$ cat src/rtl/engine_reg_access_master.sv
// Register-bus access master: one command in flight, registered strobes, optional read wait states.
// Define ENGINE_REG_ACCESS_ADDR_CHECK_EN to reject commands addressed above ADDR_MAX.
module engine_reg_access_master #(
    parameter int                ADDR_W   = 33,
    parameter int                DATA_W   = 33,
    parameter int                RDATA_W  = 21,
    parameter int                RD_WAIT  = 1,
    parameter logic [ADDR_W-1:0] ADDR_MAX = 'hFF
) (
    input  logic               clock,
    input  logic               reset,
    input  logic               cmd_valid,
    output logic               cmd_ready,
    input  logic               cmd_write,
    input  logic [ADDR_W-1:0]  cmd_addr,
    input  logic [DATA_W-1:0]  cmd_wdata,
    output logic               rsp_valid,
    input  logic               rsp_ready,
    output logic [RDATA_W-1:0] rsp_rdata,
    output logic               rsp_err,
    output logic [ADDR_W-1:0]  address,
    output logic               write_enable,
    output logic [DATA_W-1:0]  write_data,
    output logic               read_enable,
    input  logic [RDATA_W-1:0] read_data,
    output logic               busy
);

    typedef enum logic [1:0] {IDLE, ISSUE, WAIT, RESP} state_t;

    localparam logic [3:0] WAIT_INIT = 4'(RD_WAIT);

    state_t              state_q, state_d;
    logic [3:0]          cnt_q, cnt_d;
    logic [ADDR_W-1:0]   addr_q, addr_d;
    logic [DATA_W-1:0]   wdata_q, wdata_d;
    logic                write_q, write_d;
    logic                we_q, we_d;
    logic                re_q, re_d;
    logic                rsp_valid_q, rsp_valid_d;
    logic [RDATA_W-1:0]  rsp_rdata_q, rsp_rdata_d;
    logic                rsp_err_q, rsp_err_d;
    logic                cmd_ready_q, cmd_ready_d;
    logic                busy_q, busy_d;
    logic                addr_bad;

`ifdef ENGINE_REG_ACCESS_ADDR_CHECK_EN
    assign addr_bad = (cmd_addr > ADDR_MAX);
`else
    assign addr_bad = 1'b0;
`endif

    always_comb begin
        state_d     = state_q;
        cnt_d       = cnt_q;
        addr_d      = addr_q;
        wdata_d     = wdata_q;
        write_d     = write_q;
        we_d        = we_q;
        re_d        = re_q;
        rsp_valid_d = rsp_valid_q;
        rsp_rdata_d = rsp_rdata_q;
        rsp_err_d   = rsp_err_q;
        cmd_ready_d = cmd_ready_q;

        case (state_q)
            IDLE: begin
                // cmd_ready is registered, so the first IDLE cycle after reset never accepts
                cmd_ready_d = 1'b1;
                if (cmd_valid && cmd_ready_q) begin
                    cmd_ready_d = 1'b0;
                    write_d     = cmd_write;
                    rsp_rdata_d = '0;
                    rsp_err_d   = addr_bad;
                    if (addr_bad) begin
                        state_d     = RESP;
                        rsp_valid_d = 1'b1;
                    end else begin
                        state_d = ISSUE;
                        addr_d  = cmd_addr;
                        wdata_d = cmd_wdata;
                        we_d    = cmd_write;
                        re_d    = !cmd_write;
                    end
                end
            end
            ISSUE: begin
                we_d = 1'b0;
                if (write_q) begin
                    state_d     = RESP;
                    rsp_valid_d = 1'b1;
                    rsp_rdata_d = '0;
                end else if (WAIT_INIT == 4'd0) begin
                    state_d     = RESP;
                    re_d        = 1'b0;
                    rsp_valid_d = 1'b1;
                    rsp_rdata_d = read_data;
                end else begin
                    state_d = WAIT;
                    cnt_d   = WAIT_INIT;
                end
            end
            WAIT: begin
                // read_data is taken in the last wait cycle, while read_enable is still high
                if (cnt_q <= 4'd1) begin
                    state_d     = RESP;
                    cnt_d       = 4'd0;
                    re_d        = 1'b0;
                    rsp_valid_d = 1'b1;
                    rsp_rdata_d = read_data;
                end else begin
                    cnt_d = cnt_q - 4'd1;
                end
            end
            RESP: begin
                if (rsp_ready) begin
                    state_d     = IDLE;
                    rsp_valid_d = 1'b0;
                    cmd_ready_d = 1'b1;
                end
            end
            default: begin
                state_d = IDLE;
            end
        endcase

        busy_d = (state_d != IDLE);
    end

    always_ff @(posedge clock or negedge reset) begin
        if (!reset) begin
            state_q     <= IDLE;
            cnt_q       <= 4'd0;
            addr_q      <= '0;
            wdata_q     <= '0;
            write_q     <= 1'b0;
            we_q        <= 1'b0;
            re_q        <= 1'b0;
            rsp_valid_q <= 1'b0;
            rsp_rdata_q <= '0;
            rsp_err_q   <= 1'b0;
            cmd_ready_q <= 1'b0;
            busy_q      <= 1'b0;
        end else begin
            state_q     <= state_d;
            cnt_q       <= cnt_d;
            addr_q      <= addr_d;
            wdata_q     <= wdata_d;
            write_q     <= write_d;
            we_q        <= we_d;
            re_q        <= re_d;
            rsp_valid_q <= rsp_valid_d;
            rsp_rdata_q <= rsp_rdata_d;
            rsp_err_q   <= rsp_err_d;
            cmd_ready_q <= cmd_ready_d;
            busy_q      <= busy_d;
        end
    end

    assign cmd_ready    = cmd_ready_q;
    assign rsp_valid    = rsp_valid_q;
    assign rsp_rdata    = rsp_rdata_q;
    assign rsp_err      = rsp_err_q;
    assign address      = addr_q;
    assign write_data   = wdata_q;
    assign write_enable = we_q;
    assign read_enable  = re_q;
    assign busy         = busy_q;

endmodule

$ cat config.mk
export PLATFORM = asap7
export DESIGN_NAME = engine_reg_access_master
export DESIGN_NICKNAME = d
export VERILOG_FILES = /design/src/rtl/engine_reg_access_master.sv
export SDC_FILE = /design/constraint.sdc
export NUM_CORES = 1
export LEC_CHECK = 0
export BUFFER_PORTS_ARGS = -buffer_cell BUFx4_ASAP7_75t_R
export CAP_MARGIN = 10
export CORE_ASPECT_RATIO = 1.25
export CORE_MARGIN = 1.5
export CORE_UTILIZATION = 45
export CORNER = BC
export CTS_BUF_LIST = BUFx8_ASAP7_75t_R
export DETAILED_ROUTE_END_ITERATION = 12
export GPL_TIMING_DRIVEN = 0
export HOLD_SLACK_MARGIN = 5.0
export PLACE_DENSITY_LB_ADDON = 0.12
export SYNTH_ARGS = -nofsm -noshare
export SYNTH_HDL_FRONTEND = slang
export SYNTH_SLANG_ARGS = --single-unit
$ cat constraint.sdc
# times in ps, capacitances in fF
create_clock -name clock -period 210 [get_ports clock]
set_input_delay 0 -clock clock [delete_from_list [all_inputs] [get_ports clock]]
set_output_delay 0 -clock clock [all_outputs]
set_load 2 [all_outputs]
==> impl_metrics.json, run 1 <==
{
  "status": "finished with violations",
  "violations": "negative hold slack, max-slew violations",
  "fin_crit_sh_pct": 95.7,
  "first_pass_iters": 3,
  "fin_setup_tns_ps": 0,
  "final_nets": 983,
  "crit_chain": "AND2x4 -> AND3x2 -> BUFx2 -> NAND2x1 -> NAND2x1 -> BUFx2",
  "grt_start_max_net_pins": 98,
  "die_h_um": 16.4,
  "regArea_um2": 37.5,
  "worstPathArrival_ps": 228,
  "synth_area_per_cell_um2": 0.148,
  "synthCells": 436,
  "multiInputGateArea_um2": 20.1,
  "ys_types": 29,
  "fmax_mhz": 4980,
  "cts-root-buf": "BUFx8",
  "grt-ovfl-total": 0,
  "ir_drop_v": 0.0152,
  "grt_usage_pct": 9.09,
  "crit_slowest_cell": "DFFASRHQNx1",
  "fill_cells": 687,
  "drv_cap": 0,
  "drt-initial-drc-count": 87,
  "drive_gt1_share_pct": 56.4,
  "synthFlopType": "DFFASRHQNx1",
  "clock-skew-final_ps": 2.22,
  "ys_warn_count": 1,
  "yosysMostFrequentCell": "DFFASRHQNx1",
  "path_clk_slew_ps": 15,
  "num_vias": 5603,
  "die-area_um2": 225,
  "insertion_delay_ps": 41,
  "synth.area.top_cells": "DFFASRHQNx1 58%, AO21x1 9.5%, AND2x2 8.8%",
  "num_rows": 49,
  "slew_headroom_pct": -3.74,
  "ys_seq_elements": 99,
  "hold_violations": 6,
  "cp.buffers_inverters": 2,
  "die_w_um": 13.7,
  "tritoncts": "done",
  "critPathLaunchType": "flip-flop",
  "power.leakage_nw": 53.4,
  "timing.final.ws_setup_ps": 9.00,
  "route.detailed.drc": 0,
  "initial_core_util_pct": 45.6,
  "grt_pass1_vias": 5604,
  "place_congestion": 0.548,
  "grt_pass1_wl_um": 2700,
  "wl_per_cell_um": 1.69,
  "crit_family": "simple AND/OR/NAND/NOR gates",
  "area_delta_synth_final_pct": 61.5,
  "finalNonFillerCells": 994,
  "setup_viol": 0,
  "ys_top_cells_by_count": "99 x DFFASRHQNx1, 98 x INVx1, 70 x AO21x1, 65 x AND2x2, 21 x OA211x2",
  "core_area_um2": 141,
  "rsz0062_at_grt": "no",
  "io-pin-count": 185,
  "fin_crit_ps": 201,
  "p_per_area_mw_per_mm2": 34500,
  "antenna_cells": 0,
  "hp-class": "input pin to asynchronous set/reset pin",
  "fin_util_pct": 73.7,
  "drt-total-wl_um": 1680,
  "worst_slew_pin_slew_ps": 332,
  "seq_area_frac_synth_pct": 58.1,
  "synth_top_area_cell": "DFFASRHQNx1",
  "hpwl_um": 1210,
  "synth_area_um2": 64.5,
  "critical_path.max_stage_delay_ps": 62,
  "cts-buffers-inserted": 9,
  "routed_via_density": 5.64,
  "cts_buffer_depth": 2,
  "whs_ps": -12.3,
  "end_kind": "flip-flop",
  "place_ws_ps": 19.1,
  "worst-r2r-setup-slack_ps": 9,
  "ys_async_sr_fraction_pct": 100,
  "drv_slew": 32,
  "cts_num_sinks": 99,
  "critPathRequiredTime_ps": 237,
  "critPathKind": "flip-flop to flip-flop",
  "worst-path-max-fanout": 10,
  "ant_nets": 0,
  "postCtsSetupBuffers": 0,
  "netlist.area_leader.share_pct": 58.1,
  "port_buffers": 183,
  "dpl.cell_count": 815,
  "cts_max_level": 3
}
[area by class of cell]
type	instances	area share, %
Multi-Input combinational cell	211	19.3
Inverter	99	4.18
Tap cell	98	2.74
Timing Repair Buffer	346	29.3
Clock inverter	7	0.420
Sequential cell	99	36.0
Tie cell	100	4.20
Clock buffer	9	1.51
Buffer	25	2.39
[per-stage QoR]
stage | area, µm² | total power (W)
after floorplan | 68.8 | 0.00235
after global placement | 90.4 | 0.00307
after detailed placement | 90.4 | 0.00309
after CTS | 104 | 0.00361
after global routing | 104 | 0.00372
final | 104 | 0.00360
[cells by family (layout without fill, tap and decap cells)]
logic type / Yosys count / count (layout) / share of synthesized area, %
AO/OA/AOI/OAI: 127 / 127 / 19.5
AND/OR/NAND/NOR: 84 / 84 / 11.6
flip-flops: 99 / 99 / 58.1
buffers and inverters: 124 / 486 / 10.6
other: 2 / 100 / 0.136
[routing by layer]
| layer | vias to the layer above | share of wire, % | global-route usage (%) | wire length [µm] |
|---|---|---|---|---|
| M1 | 2158 | - | - | - |
| M2 | 2915 | 33 | 18.6 | 560 |
| M3 | 424 | 47 | 18.0 | 784 |
| M4 | 106 | 12 | 3.98 | 203 |
| M5 | 0 | 7.5 | 4.14 | 126 |
| M6 | 0 | 0 | 0 | 0 |
| M7 | - | 0 | 0 | 0 |
[registers in the layout (all words and copies together), names as in the netlist, 2 cells and up]
signal,count
address,33
write_data,33
rsp_rdata,21
cnt_q,4
state_q,2
[worst reg2reg max path: cells and delay by family (launching register included)]
family,cells,stage delay (ps)
DFF,1,62
buffers and inverters,2,43
and+or+nand+nor,4,82
[cells in the final DEF (no fill, tap or decap), drive strengths merged, types with 2 or more instances in the layout]
cell and n:
AND2 66, AND3 4, AO21 90, AOI21 4, BUF 380, DFFASRHQN 99
INV 106, NAND2 6, NOR2 3, OA21 5, OA211 21, OAI21 2
OR2 2, OR3 2, TIEHI 99
[report_power, final]
part	switching, W	internal [W]
clock network	0.000241	0.000207
registers	0.000120	0.00114
logic	0.000829	0.00106
total	0.00119	0.00241
[worst paths after layout]
check | from | end | depth (start not counted)
max | state_q[0] | write_enable | 6
min | reset | address[6] | 3
max reg2reg | state_q[0] | write_enable | 6
min reg2reg | cnt_q[3] | cnt_q[3] | 1
max in group asynchronous | reset | address[27] | 3
min in group clock | cmd_write | write_q | 5
[repair_timing]
action / 4_1_cts / 5_1_grt
hold buffers: 163 / 0
resized for setup: 0 / 0
endpoints found under the setup margin: 0 / 0
endpoints found under the hold margin: 150 / 0
Note: power is estimated with default switching activity, not from simulation.
==> run 2: changes to the inputs <==
--- a/config.mk
+++ b/config.mk
@@ -5,6 +5,7 @@
 export SDC_FILE = /design/constraint.sdc
 export NUM_CORES = 1
 export LEC_CHECK = 0
+export ABC_AREA = 1
 export BUFFER_PORTS_ARGS = -buffer_cell BUFx4_ASAP7_75t_R
 export CAP_MARGIN = 10
 export CORE_ASPECT_RATIO = 1.25
==> impl_metrics.json, run 2 <==
{
  "ys_seq_elements": 99,
  "place_congestion": 0.545,
  "layout_common_cells": "200 x BUFx2, 183 x BUFx4, 102 x INVx1",
  "post_cts_resized": 0,
  "r2r_start": "cmd_ready",
  "synth_area_per_cell_um2": 0.143,
  "rsz0062_at_grt": "no",
  "postCtsSetupBuffers": 0,
  "critPathKind": "flip-flop to flip-flop",
  "ys_async_sr_fraction_pct": 100,
  "drt-total-wl_um": 1860,
  "hold_violations": 0,
  "dpl.cell_count": 884,
  "initial_core_util_pct": 46.3,
  "ant_nets": 0,
  "hpwl_um": 1330,
  "drt-initial-drc-count": 93,
  "cts-buffers-inserted": 9,
  "slew_headroom_pct": 30.4,
  "area_delta_synth_final_pct": 57.5,
  "yosysMostFrequentCell": "INVx1",
  "path_clk_slew_ps": 14,
  "fill_cells": 762,
  "fin_setup_tns_ps": 0,
  "wl_per_cell_um": 1.72,
  "finalNonFillerCells": 1080,
  "io-pin-count": 185,
  "clock-skew-final_ps": 2.30,
  "critPathRequiredTime_ps": 237,
  "num_vias": 6267,
  "reg2reg_depth": 5,
  "final_nets": 1067,
  "p_per_area_mw_per_mm2": 35400,
  "seq_area_frac_synth_pct": 52.4,
  "antenna_cells": 0,
  "routed_via_density": 5.80,
  "final_common_cell": "BUFx2",
  "power.leakage_nw": 57.1,
  "num_rows": 51,
  "worst_slew_pin_slew_ps": 223,
  "fin_crit_ps": 179,
  "cts-root-buf": "BUFx8",
  "tritoncts": "done",
  "critPathLaunchType": "flip-flop",
  "grt_pass1_vias": 6231,
  "worst-r2r-setup-slack_ps": 31,
  "first_pass_iters": 4,
  "die_w_um": 14.3,
  "worstPathArrival_ps": 206,
  "grt-ovfl-total": 0,
  "grt_pass1_wl_um": 3070,
  "cts_num_sinks": 99,
  "port_buffers": 183,
  "fin_crit_sh_pct": 85.3,
  "die_h_um": 17.1,
  "end_kind": "flip-flop",
  "route.detailed.drc": 0,
  "worst-path-max-fanout": 10,
  "ir_drop_v": 0.0167,
  "status": "completed",
  "fin_util_pct": 72.9,
  "grt_start_max_net_pins": 100,
  "synth_top_area_cell": "DFFASRHQNx1",
  "netlist.area_leader.share_pct": 52.4,
  "synth_area_um2": 71.6,
  "die-area_um2": 244,
  "grt_usage_pct": 9.45,
  "drv_cap": 0,
  "insertion_delay_ps": 42,
  "synthCells": 501,
  "ys_top_cells_by_count": "100 x INVx1, 99 x DFFASRHQNx1, 89 x AND3x1, 73 x AO21x1, 46 x OAI21x1",
  "ys_warn_count": 1,
  "synth.area.top_cells": "DFFASRHQNx1 52%, AND3x1 11%, AO21x1 8.9%",
  "setup_viol": 0,
  "synthFlopType": "DFFASRHQNx1",
  "ys_types": 25,
  "core_area_um2": 155,
  "cts_buffer_depth": 2,
  "hp-class": "input pin to asynchronous set/reset pin",
  "drv_slew": 0,
  "fmax_mhz": 5580,
  "cts_max_level": 3,
  "drive_gt1_share_pct": 45.7,
  "reg2reg_to": "address[17]"
}
-- run 2: per-stage QoR --
stage / power [W] / setup slack [ps] / area (µm²) / hold WS, ps
after detailed placement: 0.00348 / 35.2 / 97.6 / 29.1
after floorplan: 0.00271 / 46.9 / 75.9 / -16.9
after global routing: 0.00414 / 24.8 / 113 / 6.85
final: 0.00400 / 30.9 / 113 / 5.35
after CTS: 0.00401 / 32.5 / 113 / 6.23
after global placement: 0.00346 / 36.6 / 97.6 / 29.0
-- run 2: cell type report --
type / instances / area (µm²) / share of cell area [%]
Clock inverter: 4 / 0.248 / 0.220
Sequential cell: 99 / 37.5 / 33.3
Buffer: 38 / 3.44 / 3.05
Tie cell: 100 / 4.37 / 3.88
Tap cell: 102 / 2.97 / 2.64
Multi-Input combinational cell: 259 / 26.0 / 23.0
Inverter: 103 / 4.61 / 4.08
Clock buffer: 10 / 1.75 / 1.55
Timing Repair Buffer: 365 / 31.9 / 28.3
-- run 2: per-layer routing --
| metal | wire length, µm | vias to the layer above | global-route usage (%) |
|---|---|---|---|
| M1 | - | 2428 | - |
| M2 | 626 | 3267 | 19.3 |
| M3 | 938 | 444 | 19.9 |
| M4 | 186 | 128 | 3.33 |
| M5 | 108 | 0 | 3.63 |
| M6 | 0 | 0 | 0 |
| M7 | 0 | - | 0 |
-- run 2: worst max-delay path by stage --
stage                          start       endpoint
after detailed placement   cmd_ready    address[28]
after global routing       cmd_ready    address[22]
final                      cmd_ready    address[17]
after CTS                  cmd_ready    address[22]
after floorplan           state_q[0]  rsp_rdata[10]
after global placement     cmd_ready    address[28]
-- run 2: repair_timing --
action,in CTS,in global routing
endpoints found under the hold margin,145,2
hold buffers,181,1
setup endpoints to repair,0,0
-- run 2: where the power goes --
part	switching (W)	leakage [nW]	internal (W)	total, W
Combinational	0.00123	44.6	0.00111	0.00234
Clock	0.000232	1.67	0.000223	0.000455
Sequential	0.000102	10.9	0.00110	0.00121
Total	0.00156	57.1	0.00243	0.00400
-- run 2: logic make-up after synthesis --
logic type / share of synthesized area (%)
buf+inv: 11.2
simple gates: 18.5
other cells: 0.122
xor+xnor: 0.448
flops: 52.4
compound gates: 17.3
-- run 2: worst max-delay path, cell delays in order (launching register included) --
cell         delay, ps
DFFASRHQNx1         50
NOR2x1              25
BUFx3               26
BUFx2               27
AND3x1              22
AO21x1              12
==> run 3: changes to the inputs <==
--- a/config.mk
+++ b/config.mk
@@ -16,7 +16,8 @@
 export DETAILED_ROUTE_END_ITERATION = 12
 export GPL_TIMING_DRIVEN = 0
 export HOLD_SLACK_MARGIN = 5.0
-export PLACE_DENSITY_LB_ADDON = 0.12
+export PLACE_DENSITY = 0.74
+export SKIP_CTS_REPAIR_TIMING = 1
 export SYNTH_ARGS = -nofsm -noshare
 export SYNTH_HDL_FRONTEND = slang
 export SYNTH_SLANG_ARGS = --single-unit
==> constraint.sdc (replaced) <==
# times in ps, capacitances in fF
create_clock -name clock -period 160 [get_ports clock]
set_input_delay 0 -clock clock [delete_from_list [all_inputs] [get_ports clock]]
set_output_delay 0 -clock clock [all_outputs]
set_load 2 [all_outputs]
==> impl_metrics.json, run 3 (synthesis results as in run 2) <==
{
  "status": "finished with violations",
  "violations": "negative setup slack",
  "drv_slew": 0,
  "critical_path.max_stage_delay_ps": 43,
  "ir_drop_v": 0.0215,
  "ant_nets": 0,
  "cp.buffers_inverters": 4,
  "grt_pass1_vias": 5179,
  "rsz0062_at_grt": "yes",
  "fin_crit_sh_pct": 110,
  "core_area_um2": 155,
  "grt_start_max_net_pins": 100,
  "cts_num_sinks": 99,
  "critPathLaunchType": "flip-flop",
  "final_nets": 1096,
  "first_pass_iters": 4,
  "hpwl_um": 1360,
  "grt_pass1_wl_um": 2730,
  "num_rows": 51,
  "cts_buffer_depth": 2,
  "routed_via_density": 5.90,
  "port_buffers": 183,
  "io-pin-count": 185,
  "critPathKind": "flip-flop to flip-flop",
  "critPathRequiredTime_ps": 188,
  "die-area_um2": 244,
  "cts-buffers-inserted": 9,
  "hold_violations": 0,
  "finalNonFillerCells": 1111,
  "initial_core_util_pct": 46.3,
  "setup_viol": 50,
  "drt-total-wl_um": 2060,
  "die_w_um": 14.3,
  "place_ws_ps": -12.8,
  "drt-initial-drc-count": 111,
  "timing.final.ws_setup_ps": -16.3,
  "cts-root-buf": "BUFx8",
  "m2Wirelength_um": 672,
  "grt_usage_pct": 8.58,
  "worst-path-max-fanout": 7,
  "drive_gt1_share_pct": 47.9,
  "fill_cells": 709,
  "end_kind": "flip-flop",
  "crit_chain": "BUFx6f -> INVx4 -> NOR2x2 -> INVx4 -> OAI21x1 -> BUFx3 -> OAI21x1 -> NAND2x2",
  "p_per_area_mw_per_mm2": 48300,
  "power.leakage_nw": 64.4,
  "path_clk_slew_ps": 14,
  "crit_family": "buffers and inverters",
  "grt-ovfl-total": 0,
  "layout_common_cells": "193 x BUFx2, 183 x BUFx4, 100 x INVx1",
  "antenna_cells": 0,
  "dr_wl_m4_um": 238,
  "area_delta_synth_final_pct": 65.8,
  "die_h_um": 17.1,
  "route.detailed.drc": 0,
  "worstPathArrival_ps": 205,
  "place_congestion": 0.539,
  "tritoncts": "done",
  "worst_slew_pin_slew_ps": 226,
  "wl_m3_um": 1050,
  "slew_headroom_pct": 29.3,
  "fmax_mhz": 5670,
  "drv_cap": 0,
  "dpl.cell_count": 884,
  "insertion_delay_ps": 42,
  "clock-skew-final_ps": 2.49,
  "wl_per_cell_um": 1.85,
  "fin_crit_ps": 176,
  "final_common_cell": "BUFx2",
  "cts_max_level": 3,
  "crit_slowest_cell": "DFFASRHQNx1",
  "hp-class": "input pin to asynchronous set/reset pin",
  "num_vias": 6558
}
[run 3: metrics by stage]
| stage | power (W) | area [µm²] | hold slack, ps | util, % | setup TNS (ps) |
|---|---|---|---|---|---|
| 2_1_floorplan | 0.00356 | 75.9 | -16.9 | - | -47.7 |
| 3_3_place_gp | 0.00455 | 97.6 | 29.1 | 63.1 | -533 |
| 3_5_place_dp | 0.00458 | 97.6 | 29.3 | 63.1 | -588 |
| 4_1_cts | 0.00525 | 100 | -17.0 | 64.6 | -772 |
| 5_1_grt | 0.00592 | 119 | 6.53 | 76.8 | -633 |
| 6_report | 0.00574 | 119 | 0.159 | 76.8 | -401 |
[run 3: final cells by class]
cell class,count,area [µm²],share of cell area (%)
plain buffers,38,5.41,4.56
multi-input cells,259,26.1,22.0
repair buffers,394,35.3,29.7
inverters,103,4.62,3.89
flip-flops and latches,99,37.5,31.6
tie cells,100,4.37,3.68
clock inverters,4,0.292,0.246
clock buffers,12,2.10,1.77
well taps,102,2.97,2.51
[run 3: worst paths after layout]
check / slack (ps) / end / depth (start not counted) / start
setup / recovery: -16 / rsp_rdata[14] / 8 / state_q[0]
hold / removal: 0.2 / address[15] / 3 / reset
setup reg to reg: -16 / rsp_rdata[14] / 8 / state_q[0]
hold reg to reg: 45 / rsp_rdata[20] / 3 / rsp_rdata[20]
max in group asynchronous: 98 / write_data[15] / 3 / reset
min in group clock: 7 / rsp_rdata[20] / 6 / read_data[20]
[run 3: metal layers]
metal  part of all wire [%]  track usage [%]
M2                       33             18.5
M3                       51             16.2
M4                       12             4.27
M5                      4.7             3.34
M6                        0                0
M7                        0                0
[run 3: power breakdown]
group | switching, W | internal [W] | leakage (nW)
logic | 0.00172 | 0.00176 | 51.5
clock network | 0.000319 | 0.000350 | 2.02
registers | 0.000136 | 0.00145 | 10.9
total | 0.00218 | 0.00356 | 64.4
[run 3: worst register-to-register path, stage by stage, from the launching register on]
cell	delay [ps]
DFFASRHQNx1	43
BUFx6f	17
INVx4	6
NOR2x2	11
INVx4	8
OAI21x1	29
BUFx3	28
OAI21x1	12
NAND2x2	9
